[config.mk]
export PLATFORM = ihp-sg13g2
export DESIGN_NAME = fp_mul_seq
export DESIGN_NICKNAME = d
export VERILOG_FILES = /design/src/rtl/fp_mul_seq.sv
export SDC_FILE = /design/constraint.sdc
export NUM_CORES = 1
export LEC_CHECK = 0
export BUFFER_PORTS_ARGS = -buffer_cell sg13g2_buf_1
export CORE_ASPECT_RATIO = 0.7
export CORE_UTILIZATION = 50
export CTS_CLUSTER_DIAMETER = 120
export DETAILED_ROUTE_END_ITERATION = 6
export PLACE_DENSITY = 0.7
export SETUP_SLACK_MARGIN = 0.15
export SYNTH_ARGS = -nofsm -noshare
export SYNTH_HDL_FRONTEND = slang
export SYNTH_SLANG_ARGS = --single-unit
[constraint.sdc]
create_clock -name clock -period 4.8 [get_ports clock]
set_clock_uncertainty 0.05 [all_clocks]
set_input_delay 0.24 -clock clock [delete_from_list [all_inputs] [get_ports clock]]
set_output_delay 0.24 -clock clock [all_outputs]
set_load 0.01 [all_outputs]
[src/rtl/fp_mul_seq.sv]
// fp_mul_seq: iterative fp16 multiplier; shift-add significand product over 11 cycles,
// then one cycle to normalize, truncate and flag.
module fp_mul_seq #(
    parameter int EXP_W = 5,
    parameter int MAN_W = 10,
    parameter int BIAS  = 15
) (
    input  logic                     clock,
    input  logic                     reset,
    input  logic                     in_valid,
    output logic                     in_ready,
    input  logic [EXP_W+MAN_W:0]     opA,
    input  logic [EXP_W+MAN_W:0]     opB,
    output logic                     out_valid,
    input  logic                     out_ready,
    output logic [EXP_W+MAN_W:0]     product,
    output logic                     underflow,
    output logic                     overflow,
    output logic                     inexact
);
    localparam int SW = MAN_W + 1;
    localparam int PW = 2 * SW;
    localparam int W = 1 + EXP_W + MAN_W;
    localparam int EW = EXP_W + 2;
    localparam int EMAX = (1 << EXP_W) - 1;

    typedef enum logic [1:0] {IDLE, MUL, NORM, DONE} state_t;

    state_t state, nxt;
    logic sgn, zero;
    logic [EXP_W-1:0] ea, eb;
    logic [SW-1:0] ma, mb;
    logic [PW-1:0] acc;
    logic [3:0] cnt;
    logic [EW-1:0] e;
    logic [MAN_W-1:0] man;
    logic dropped, ovf, unf;
    logic [W-1:0] res;

    always_comb begin
        nxt = state;
        case (state)
            IDLE: nxt = in_valid ? MUL : IDLE;
            MUL: nxt = (cnt == 4'(MAN_W)) ? NORM : MUL;
            NORM: nxt = DONE;
            DONE: nxt = out_ready ? IDLE : DONE;
            default: nxt = IDLE;
        endcase
    end

    always_ff @(posedge clock or posedge reset) begin
        if (reset) begin
            state <= IDLE;
            in_ready <= 1'b1;
            out_valid <= 1'b0;
        end else begin
            state <= nxt;
            in_ready <= (nxt == IDLE);
            out_valid <= (nxt == DONE);
        end
    end

    // e is signed EW bits so sums below zero or above EMAX never wrap into range
    always_comb begin
        man = acc[PW-1] ? acc[PW-2 -: MAN_W] : acc[PW-3 -: MAN_W];
        dropped = acc[PW-1] ? |acc[MAN_W:0] : |acc[MAN_W-1:0];
        e = EW'(ea) + EW'(eb) + EW'(acc[PW-1]) - EW'(BIAS);
        ovf = $signed(e) >= $signed(EW'(EMAX));
        unf = $signed(e) <= $signed(EW'(0));
        res = zero ? {sgn, {(W-1){1'b0}}} :
              ovf  ? {sgn, {EXP_W{1'b1}}, {MAN_W{1'b0}}} :
              unf  ? {sgn, {(W-1){1'b0}}} : {sgn, e[EXP_W-1:0], man};
    end

    always_ff @(posedge clock or posedge reset) begin
        if (reset) begin
            sgn <= 1'b0;
            zero <= 1'b0;
            ea <= '0;
            eb <= '0;
            ma <= '0;
            mb <= '0;
            acc <= '0;
            cnt <= '0;
            product <= '0;
            underflow <= 1'b0;
            overflow <= 1'b0;
            inexact <= 1'b0;
        end else begin
            case (state)
                IDLE: if (in_valid) begin
                    sgn <= opA[W-1] ^ opB[W-1];
                    zero <= (opA[W-2:0] == '0) || (opB[W-2:0] == '0);
                    ea <= opA[W-2 -: EXP_W];
                    eb <= opB[W-2 -: EXP_W];
                    ma <= {1'b1, opA[MAN_W-1:0]};
                    mb <= {1'b1, opB[MAN_W-1:0]};
                    acc <= '0;
                    cnt <= '0;
                end
                MUL: begin
                    if (mb[cnt]) acc <= acc + (PW'(ma) << cnt);
                    cnt <= cnt + 4'd1;
                end
                NORM: begin
                    product <= res;
                    overflow <= !zero && ovf;
                    underflow <= !zero && !ovf && unf;
                    inexact <= !zero && dropped;
                end
                default: ;
            endcase
        end
    end
endmodule

# Yosys cells after proc, flatten, opt, wreduce, memory -nomap -nowiden
# Index checks and enable logic that the tools add are counted.
[classes]
add_sub_neg = 5
n_lt_le_gt_ge = 3
eq_ne = 7
n_shift = 1
muxes = 16
n_bitwise = 1
reduce_logical = 17
[op_table]
columns = ["cell", "count"]
rows = [
  ["$mux 15", 3],
  ["$mux 22", 2],
  ["$pmux 22 s2", 1],
  ["$logic_not 15->1", 2],
  ["$add 22x22->22", 1],
  ["$shl 11x4->22", 1],
  ["$reduce_or 11->1", 1],
  ["$mux 10", 1],
  ["$reduce_or 10->1", 1],
  ["$pmux 2 s4", 1],
  ["$pmux 4 s2", 1],
  ["$add 6x1->7", 1],
  ["$ge 7x6->1 const B", 1],
  ["$le 7x1->1 const B", 1],
  ["$sub 7x4->7 const B", 1],
  ["$add 5x5->6", 1],
  ["$eq 2x2->1 const B", 3],
  ["$lt 4x5->1 const B", 1],
  ["$add 4x1->4 const B", 1],
  ["$bmux 1 s4", 1],
  ["$eq 4x4->1 const B", 1],
  ["$logic_and 1x1->1", 4],
  ["$logic_not 2->1", 2],
  ["$mux 2", 2],
  ["other kinds (10)", 15],
]
[totals]
regBits = 83
input_bits = 36
output_inout_bits = 21
elab_cells = 65

# Logic depth before layout (Yosys ltp)
# Gate-level depths: netlist of the first run.
[logic_depth]
word_depth = 7
mapped_depth = 17
mapped_depth_nobuf = 13

# Worst setup path after synthesis of the first run
# OpenSTA, ideal clock, no wires.
[synth_timing]
kind = "flip-flop to flip-flop"
start = "register cnt[0]"
end = "register acc[21]"
setup_time_ps = 124
arrival_time_ps = 2100
t_required_ps = 4626
path_slack_ps = 2527
path_stages_with_launch = 16
synth_period_minus_slack_ps = 2273
path_cell_list = "dfrbpq_1 buf_16 buf_8 mux2_1 and2_1 mux4_1 xnor2_1 nor2_2 and3_1 a221oi_1 buf_4 a221oi_1 o21ai_1 mux2_1 nor4_2 or4_1"
[synth_via]
elab_chain_len = 4
[synth_lines]
columns = ["element", "line", "source"]
rows = [
  ["start, declared", "34", "logic [3:0] cnt;"],
  ["start signal, assigned", "103", "cnt <= cnt + 4'd1;"],
  ["$shl 11x4->22 / $bmux 1 s4 (equally long branches)", "102", "if (mb[cnt]) acc <= acc + (PW'(ma) << cnt);"],
  ["$add 22x22->22 / $mux 1 (equally long branches)", "102", ""],
  ["$mux 22 / $ne 2x2->1 (equally long branches)", "-", ""],
  ["$pmux 22 s2 / $reduce_and 3->1 (equally long branches)", "-", ""],
  ["end signal, assigned", "102", ""],
  ["end, declared", "33", "logic [PW-1:0] acc;"],
]
# Several ways; a longest one is shown, not always the timed one. The select of a mux whose other input is x is not followed.
# A chain may end at the register's enable or synchronous reset.

# Final worst setup path of the first run
# Same ends and word-level chain as after synthesis.

==> flow_metrics.py, run 1 <==
metrics = {
    "cts": {
        "cts_buffers": 17,
        "ctsResizeCount": 0,
        "clk_path_buf_depth": 2,
        "cts_tree": "built",
        "clk_pin_slew_ns": 0.03,
        "ctsHoldBuffers": 0,
        "clk_latency_ns": 0.30,
        "root_buffer": "buf_8",
        "postCtsSetupBuffers": 0,
        "cts-htree-levels": 4,
        "clock-sinks": 82,
    },
    "worst_setup_path": {
        "crit_type": "reg -> reg",
        "critical_path_arrival_ns": 3.32,
        "start_kind": "register",
        "cp_max_fo": 8,
        "crit_required_ns": 4.93,
        "end_kind": "register",
    },
    "die": {
        "core_sq_um": 21100,
        "pin_count": 57,
        "fp.dieH_um": 158,
        "taps": 0,
        "initial_core_util_pct": 50.8,
        "die_x_um": 210,
        "fp-row-count": 32,
        "dieArea_sq_um": 33100,
    },
    "yosys": {
        "synth_top_area_cell": "dfrbpq_1",
        "ys_types": 41,
        "synth.top_cells.by_area": "dfrbpq_1 (37%), mux2_1 (9.0%), o21ai_1 (6.0%)",
        "syn_area_sq_um": 10700,
        "synth_top_area_share_pct": 37.4,
        "synth_commonest_cells": "dfrbpq_1 (82), o21ai_1 (71), nand2_1 (68), mux2_1 (53), and2_1 (40)",
        "synth_cells": 685,
        "syn_nets": 721,
        "seq_area_frac_synth_pct": 37.4,
        "syn_area_per_cell_sq_um": 15.7,
        "synth_seq_cells": 82,
        "ys.flop_type": "dfrbpq_1",
        "yosysMostFrequentCell": "dfrbpq_1",
        "synth_warnings": 1,
    },
    "timing": {
        "worstMarginPinSlew_ns": 0.628,
        "finalCriticalPeriod_ns": 3.18,
        "maxSlewViolCount": 0,
        "hold_viol_final": 0,
        "fin_setup_tns_ns": 0,
        "slew_headroom_pct": 75.0,
        "period_share_pct": 66.4,
        "setup-violations-final": 0,
        "max_freq_mhz": 314,
        "worst_hold_slack_ns": 0.0921,
        "drv_fanout": 1,
        "rsz0062_at_grt": "false",
    },
    "placement": {
        "place_area_sq_um": 10900,
        "hpwlAfterDp_mm": 16.7,
        "port_buffers": 56,
        "place_congestion": 0.530,
    },
    "global_routing": {
        "first_global_vias": 5257,
        "grt_overflow_total": 0,
        "grt_pass1_wl_mm": 34.1,
        "grt.total_usage_pct": 8.80,
        "grt_max_degree": 17,
        "antenna_found_initial": 0,
    },
    "drt": {
        "drt_iter0_markers": 345,
        "dr.pass1.iters": 7,
        "wl_metal4_um": 736,
        "drc": 0,
        "postRouteAntennaNets": 0,
        "metal2Wirelength_mm": 10.1,
        "routed_via_density": 6.69,
        "wl_mm": 21.1,
        "wl_per_cell_um": 27.4,
        "dr_total_vias": 5155,
        "routed-wl-metal3_mm": 10.3,
    },
    "hold_path": {
        "hp-class": "in -> reg",
    },
    "status": {
        "outcome": "finished, violations left",
        "violations": "max-fanout violations",
    },
    "finish": {
        "syn2layout_area_growth_pct": 8.78,
        "drive_gt1_share_pct": 5.84,
        "nets": 795,
        "final_area_sq_um": 11700,
        "diodes": 0,
    },
    "flow_run": {
        "max-cap-violations": 0,
    },
}
flip-flops by register name, summed over array words and instances (netlist names), 2 cells and up:
register	count
acc	22
cnt	4
ea	5
eb	5
ma	11
mb	10
product	16
state	2
per-layer routing:
| metal | vias to the layer above | GRT usage, % | share of wire (%) |
|---|---|---|---|
| Metal5 | - | 0 | 0 |
| Metal3 | 158 | 14.9 | 49 |
| Metal1 | 2628 | - | - |
| Metal2 | 2369 | 20.8 | 48 |
| Metal4 | 0 | 0.182 | 3.5 |
layout make-up:
cell class	instances	area, sq um
clock buffer	17	749
clock inverter	14	76.2
fill	1160	9450
inverter	34	196
multi-input combinational	521	5900
sequential	82	4020
timing repair buffer	103	748
cell families (layout without fill, tap and decap cells):
| group | count (synthesis) | count (layout) | synth area share (%) |
|---|---|---|---|
| XOR/XNOR | 29 | 29 | 3.92 |
| buffers and inverters | 82 | 168 | 7.68 |
| multiplexers | 66 | 66 | 13.1 |
| flip-flops | 82 | 82 | 37.4 |
| AO/OA/AOI/OAI | 168 | 168 | 16.3 |
| AND/OR/NAND/NOR | 258 | 258 | 21.6 |
cells in the final DEF, fill, tap and decap left out, types with 17 or more instances in the layout:
master,count
a21oi_1,33
mux2_1,53
o21ai_1,71
nor2_1,38
nand3_1,23
a21o_1,32
and2_1,40
inv_1,44
a22oi_1,17
buf_1,103
dfrbpq_1,82
nand2_1,68
worst max-delay path, stage by stage, from the launching register on:
cell and delay, ns:
dfrbpq_1 0.25, buf_1 0.26, mux4_1 0.34, nand2_1 0.06, nand4_1 0.27, o21ai_1 0.21
a22oi_1 0.09, nand3b_1 0.11, a21oi_2 0.08, a221oi_1 0.37, a221oi_1 0.26, o21ai_1 0.27
mux2_1 0.23, nor4_2 0.09, or4_1 0.12
metrics by stage:
stage	instances	worst slack, ns	utilization (%)
2_1_floorplan	685	2.53	-
3_3_place_gp	740	1.91	51.4
3_5_place_dp	740	1.72	51.4
4_1_cts	771	1.74	55.3
5_1_grt	771	1.44	55.3
6_report	771	1.62	55.3
final timing paths:
| kind | startpoint | endpoint | slack [ns] | cells after the start |
|---|---|---|---|---|
| max in group asynchronous | reset | eb[0]$_DFFE_PP0P_ | 3.53 | 6 |
| setup / recovery | cnt[0]$_DFFE_PP0P_ | acc[21]$_DFFE_PP0P_ | 1.62 | 14 |
| hold / removal | opA[4] | ma[4]$_DFFE_PP0P_ | 0.09 | 2 |
| setup reg to reg | cnt[0]$_DFFE_PP0P_ | acc[21]$_DFFE_PP0P_ | 1.62 | 14 |
| min in group asynchronous | reset | product[9]$_DFFE_PP0P_ | 0.24 | 2 |
| hold reg to reg | product[12]$_DFFE_PP0P_ | product[12]$_DFFE_PP0P_ | 0.23 | 2 |
Power of run 1 is left out: the tool's default activity adds up to more than one toggle a clock period on the data nets, which glitch-free logic cannot reach.
==> run 2: changes to the inputs <==
PLACE_DENSITY = 0.72   (was 0.7)
clock period = 2.85 ns   (was 4.8 ns; I/O delays follow)
==> flow_metrics.py, run 2 (same netlist as run 1, synthesis figures left out) <==
metrics = {
    "finish": {
        "nets": 832,
        "finalNonFillerCells": 808,
        "final_area_sq_um": 12200,
        "final_cell_mix": "buf_1 (114), dfrbpq_1 (81), o21ai_1 (71)",
        "post-route-util_pct": 57.6,
        "diodes": 0,
        "reg_top3": "acc (22), product (16), ma (11)",
        "largest_reg_flops": 22,
        "final_common_cell": "buf_1",
        "regMostFlops": "acc",
        "syn2layout_area_growth_pct": 13.3,
        "drive_gt1_share_pct": 6.19,
    },
    "worst_setup_path": {
        "critical_path_arrival_ns": 2.69,
        "end_kind": "register",
        "start_kind": "register",
        "r2r_start": "cnt[1]$_DFFE_PP0P_",
        "crit_required_ns": 2.98,
        "setup.worst_path.start": "cnt[1]$_DFFE_PP0P_",
        "cp_max_fo": 8,
        "crit_type": "reg -> reg",
    },
    "power": {
        "switching_share_pct": 36.6,
        "power.total_mw": 7.37,
        "p_comb_share_pct": 47.6,
        "p_sw_mw": 2.70,
        "leakagePower_nw": 643,
        "seqPwrFrac_pct": 35.4,
        "vdd_drop_max_uv": 12500,
        "clockPowerShare_pct": 17.0,
        "p_per_area_nw_per_um2": 605,
        "p_int_mw": 4.67,
    },
    "hold_path": {
        "hp-start": "opB[14]",
        "hp-class": "in -> reg",
    },
    "cts": {
        "root_buffer": "buf_8",
        "clk_path_buf_depth": 2,
        "clk_pin_slew_ns": 0.03,
        "cts_tree": "built",
        "clk_latency_ns": 0.30,
        "cts_buffers": 17,
        "cts-htree-levels": 4,
        "clock-sinks": 82,
    },
    "placement": {
        "hpwlAfterDp_mm": 16.9,
        "place_inst": 748,
        "post-place-ws_ns": 0.235,
        "place_area_sq_um": 10900,
        "place_congestion": 0.550,
        "port_buffers": 56,
    },
    "status": {
        "violations": "max-fanout violations",
        "outcome": "finished, violations left",
    },
    "global_routing": {
        "grt_pass1_wl_mm": 33.9,
        "grt_overflow_total": 0,
        "grt_max_degree": 17,
        "grt.total_usage_pct": 8.75,
        "antenna_found_initial": 0,
        "first_global_vias": 5288,
    },
    "drt": {
        "wl_metal4_um": 690,
        "wl_mm": 21.5,
        "dr_total_vias": 5291,
        "routed-wl-metal3_mm": 10.3,
        "routed_via_density": 6.55,
        "dr.pass1.iters": 5,
        "metal2Wirelength_mm": 10.5,
        "postRouteAntennaNets": 0,
        "drc": 0,
        "wl_per_cell_um": 26.6,
        "drt_iter0_markers": 299,
    },
    "timing": {
        "max_freq_mhz": 390,
        "rsz0062_at_grt": "true",
        "slew_headroom_pct": 85.7,
        "setup-violations-final": 0,
        "setup_ws_ns": 0.283,
        "maxSlewViolCount": 0,
        "hold_viol_final": 0,
        "worstMarginPinSlew_ns": 0.360,
        "fin_setup_tns_ns": 0,
        "worst_hold_slack_ns": 0.0132,
        "period_share_pct": 90.1,
        "drv_fanout": 1,
        "finalCriticalPeriod_ns": 2.57,
    },
    "die": {
        "initial_core_util_pct": 50.8,
        "dieArea_sq_um": 33100,
        "die_x_um": 210,
        "pin_count": 57,
        "fp-row-count": 32,
        "taps": 0,
        "core_sq_um": 21100,
        "fp.dieH_um": 158,
    },
    "flow_run": {
        "max-cap-violations": 0,
    },
}
==> run 2: changes by cell type in the layout (fill, tap and decap cells not counted) <==
cell / before / now
dlygate4sd3_1: 0 / 22
buf_1: 103 / 114
buf_2: 0 / 3
buf_4: 0 / 1
dfrbpq_1: 82 / 81
dfrbpq_2: 0 / 1
==> run 2: cell type report <==
type / instances / area [sq um]
sequential: 82 / 4020
fill: 1115 / 8960
multi-input combinational: 521 / 5900
timing repair buffer: 140 / 1230
inverter: 34 / 196
clock buffer: 17 / 749
clock inverter: 14 / 76.2
==> run 2: critical path, cell delays in order, from the launching register on <==
cell and delay, ns:
dfrbpq_1 0.20, buf_1 0.21, mux2_1 0.22, a22oi_1 0.21
o21ai_1 0.14, a21o_1 0.19, nand2_1 0.07, nor2b_1 0.12
and3_1 0.14, a221oi_1 0.09, a221oi_1 0.23, o21ai_1 0.17
mux2_1 0.18, nor4_2 0.04, or4_1 0.20
==> run 2: repair_timing <==
action | 4_1_cts | 5_1_grt
hold endpoints to repair | 21 | 1
setup buffers | 0 | 7
hold buffers | 21 | 1
resized for setup | 0 | 3
setup endpoints to repair | 0 | 11
==> run 2: layer usage <==
metal   part of all wire (%)  vias up  global-route usage [%]
Metal5                  0.20        -                       0
Metal4                   3.2        5                  0.0701
Metal3                    48      150                    15.1
Metal2                    49     2431                    20.6
Metal1                     -     2705                       -
==> run 2: worst paths after layout <==
check / slack, ns / cells after the start / endpoint
min in group asynchronous: 0.22 / 2 / ea[3]$_DFFE_PP0P_
setup reg to reg: 0.28 / 14 / acc[21]$_DFFE_PP0P_
max in group asynchronous: 1.83 / 5 / product[4]$_DFFE_PP0P_
hold reg to reg: 0.23 / 2 / product[11]$_DFFE_PP0P_
setup / recovery: 0.28 / 14 / acc[21]$_DFFE_PP0P_
hold / removal: 0.01 / 2 / eb[4]$_DFFE_PP0P_
==> run 2: power groups by stage <==
stage / clock network [mW] / registers (mW) / logic (mW)
after floorplan: 0 / 2.44 / 2.98
after global placement: 0 / 2.59 / 3.26
after detailed placement: 0 / 2.61 / 3.36
after CTS: 1.27 / 2.60 / 3.40
after global routing: 1.32 / 2.66 / 3.84
final: 1.25 / 2.61 / 3.51
No activity file was read; power rests on OpenSTA's default activity.
==> run 3: changes to the inputs <==
ABC_AREA = 1   (was default)
PLACE_DENSITY = 0.73   (was 0.72)
==> flow_metrics.py, run 3 <==
metrics = {
    "drt": {
        "routed_via_density": 5.91,
        "routed-wl-metal3_mm": 8.80,
        "dr_total_vias": 4974,
        "wl_mm": 19.2,
        "drt_iter0_markers": 267,
        "wl_metal4_um": 598,
        "metal2Wirelength_mm": 9.76,
        "drc": 0,
        "wl_per_cell_um": 22.8,
        "postRouteAntennaNets": 0,
        "dr.pass1.iters": 5,
    },
    "yosys": {
        "synthSimpleGateAreaFrac_pct": 29.5,
        "ys.flop_type": "dfrbpq_1",
        "synth_comb_area_leader": "simple AND/OR/NAND/NOR gates",
        "synth_xor_area_share_pct": 3.04,
        "synth_top_area_share_pct": 42.1,
        "synth_top_area_cell": "dfrbpq_1",
        "syn_nets": 721,
        "synth_warnings": 1,
        "syn_area_sq_um": 9550,
        "yosysMostFrequentCell": "nand2_1",
        "synth_seq_cells": 82,
        "seq_area_frac_synth_pct": 42.1,
        "synth-compound-area-share_pct": 12.3,
        "synthMuxAreaShare_pct": 5.13,
        "synth.top_cells.by_area": "dfrbpq_1 (42%), nand2_1 (9.7%), o21ai_1 (6.5%)",
        "synth_commonest_cells": "nand2_1 (128), dfrbpq_1 (82), inv_1 (72), o21ai_1 (68), nand3_1 (46)",
        "synth_cells": 685,
        "syn_area_per_cell_sq_um": 13.9,
        "ys_types": 35,
    },
    "timing": {
        "fin_setup_tns_ns": 0,
        "rsz0062_at_grt": "false",
        "hold_viol_final": 0,
        "setup-violations-final": 0,
        "slew_headroom_pct": 85.2,
        "maxSlewViolCount": 0,
        "setup_ws_ns": 0.326,
        "worstMarginPinSlew_ns": 0.370,
        "max_freq_mhz": 396,
        "period_share_pct": 88.6,
        "drv_fanout": 1,
        "finalCriticalPeriod_ns": 2.52,
        "worst_hold_slack_ns": 0.0118,
    },
    "cts": {
        "clk_pin_slew_ns": 0.03,
        "clk_path_buf_depth": 2,
        "clock-sinks": 82,
        "cts-htree-levels": 4,
        "cts_buffers": 17,
        "clk_latency_ns": 0.30,
        "cts_tree": "built",
        "root_buffer": "buf_8",
    },
    "die": {
        "core_sq_um": 18700,
        "die_x_um": 200,
        "pin_count": 57,
        "dieArea_sq_um": 30100,
        "fp-row-count": 30,
        "fp.dieH_um": 151,
        "initial_core_util_pct": 51.1,
        "taps": 0,
    },
    "worst_setup_path": {
        "crit_type": "reg -> reg",
        "end_kind": "register",
        "cp_slowest_stage_delay_ns": 0.25,
        "crit_buf_inv": 2,
        "worst_r2r_path_depth": 32,
        "cp_max_fo": 7,
        "critical_path_arrival_ns": 2.65,
        "crit_required_ns": 2.98,
        "rrSetupSlack_ns": 0.33,
        "r2r_start": "cnt[0]$_DFFE_PP0P_",
        "critical_path.slowest_cell": "dfrbpq_2",
        "crit_top_cell": "nand2_2",
        "start_kind": "register",
        "r2r-end": "acc[21]$_DFFE_PP0P_",
        "path_delay_family": "simple AND/OR/NAND/NOR gates",
    },
    "hold_path": {
        "hp-start": "opB[0]",
        "holdPathStages": 3,
        "hp-class": "in -> reg",
        "hold_end": "mb[0]$_DFFE_PP0P_",
    },
    "global_routing": {
        "grt_max_degree": 17,
        "grt_pass1_wl_mm": 30.8,
        "first_global_vias": 5030,
        "grt_overflow_total": 0,
        "antenna_found_initial": 0,
        "grt.total_usage_pct": 8.76,
    },
    "finish": {
        "drive_gt1_share_pct": 8.56,
        "nets": 865,
        "final_cell_mix": "nand2_1 (124), buf_1 (123), inv_1 (86)",
        "largest_reg_flops": 22,
        "reg_top3": "acc (22), product (16), ma (11)",
        "n_fill_cell": 987,
        "final_common_cell": "nand2_1",
        "regMostFlops": "acc",
        "syn2layout_area_growth_pct": 19.7,
        "diodes": 0,
        "final_area_sq_um": 11400,
    },
    "placement": {
        "place_area_sq_um": 10000,
        "place_congestion": 0.512,
        "hpwlAfterDp_mm": 14.6,
        "post-place-ws_ns": 0.254,
        "port_buffers": 56,
    },
    "status": {
        "violations": "max-fanout violations",
        "outcome": "finished, violations left",
    },
    "flow_run": {
        "max-cap-violations": 0,
    },
}
-- run 3: cell count changes in the layout (fill, tap and decap cells not counted), sizes merged, moves of 9 or more --
cell and delta:
nand3 +23, a21o -26, and2 -35, nand2 +83, a22oi -10, a221oi -9, mux4 -10, nand2b +24
mux2 -29, inv +42, buf +10
-- run 3: repair_timing --
item | in CTS | in global routing
hold buffers | 18 | 6
endpoints found under the hold margin | 18 | 6
setup buffers | 0 | 22
resized for setup | 0 | 15
setup endpoints to repair | 0 | 5
-- run 3: cell type report --
cell class,count,area (sq um),share of cell area (%)
multi-input cells,500,4800,42.0
flip-flops and latches,82,4020,35.2
repair buffers,152,1340,11.7
clock buffers,17,749,6.56
inverters,76,439,3.84
clock inverters,14,76.2,0.667
-- run 3: layer usage --
metal   global-route usage (%)  share of wire, %
Metal5                       0                 0
Metal3                    14.5                46
Metal2                    21.1                51
Metal4                   0.106               3.1
-- run 3: cell families (layout without fill, tap and decap cells) --
logic type             Yosys count  in the layout
AO/OA/AOI/OAI                  123            123
XOR/XNOR                        20             20
buffers and inverters          103            259
flip-flops                      82             82
multiplexers                    27             27
AND/OR/NAND/NOR                330            330
-- run 3: worst max-delay path by stage --
stage / startpoint / to / slack (ns) / cells past startpoint
after CTS: cnt[0]$_DFFE_PP0P_ / acc[20]$_DFFE_PP0P_ / 0.24 / 32
after global placement: cnt[0]$_DFFE_PP0P_ / acc[18]$_DFFE_PP0P_ / 0.39 / 28
after floorplan: cnt[0]$_DFFE_PP0P_ / acc[18]$_DFFE_PP0P_ / 0.65 / 28
after detailed placement: cnt[0]$_DFFE_PP0P_ / acc[18]$_DFFE_PP0P_ / 0.25 / 28
final: cnt[0]$_DFFE_PP0P_ / acc[21]$_DFFE_PP0P_ / 0.33 / 32
after global routing: cnt[0]$_DFFE_PP0P_ / acc[7]$_DFFE_PP0P_ / 0.14 / 31
-- run 3: per-stage QoR --
| stage | utilization [%] | cells |
|---|---|---|
| 5_1_grt | 61.2 | 841 |
| 2_1_floorplan | - | 685 |
| 4_1_cts | 59.5 | 813 |
| 6_report | 61.2 | 841 |
| 3_3_place_gp | 53.5 | 764 |
| 3_5_place_dp | 53.5 | 764 |
-- run 3: worst reg2reg max path: cells and delay by family, from the launching register on --
family                 cells  stage delay (ns)
AND/OR/NAND/NOR           28             1.83
buffers and inverters      2             0.17
flip-flops                 1             0.25
AO/OA/AOI/OAI              2             0.10
Power of run 3 is left out for the same reason.
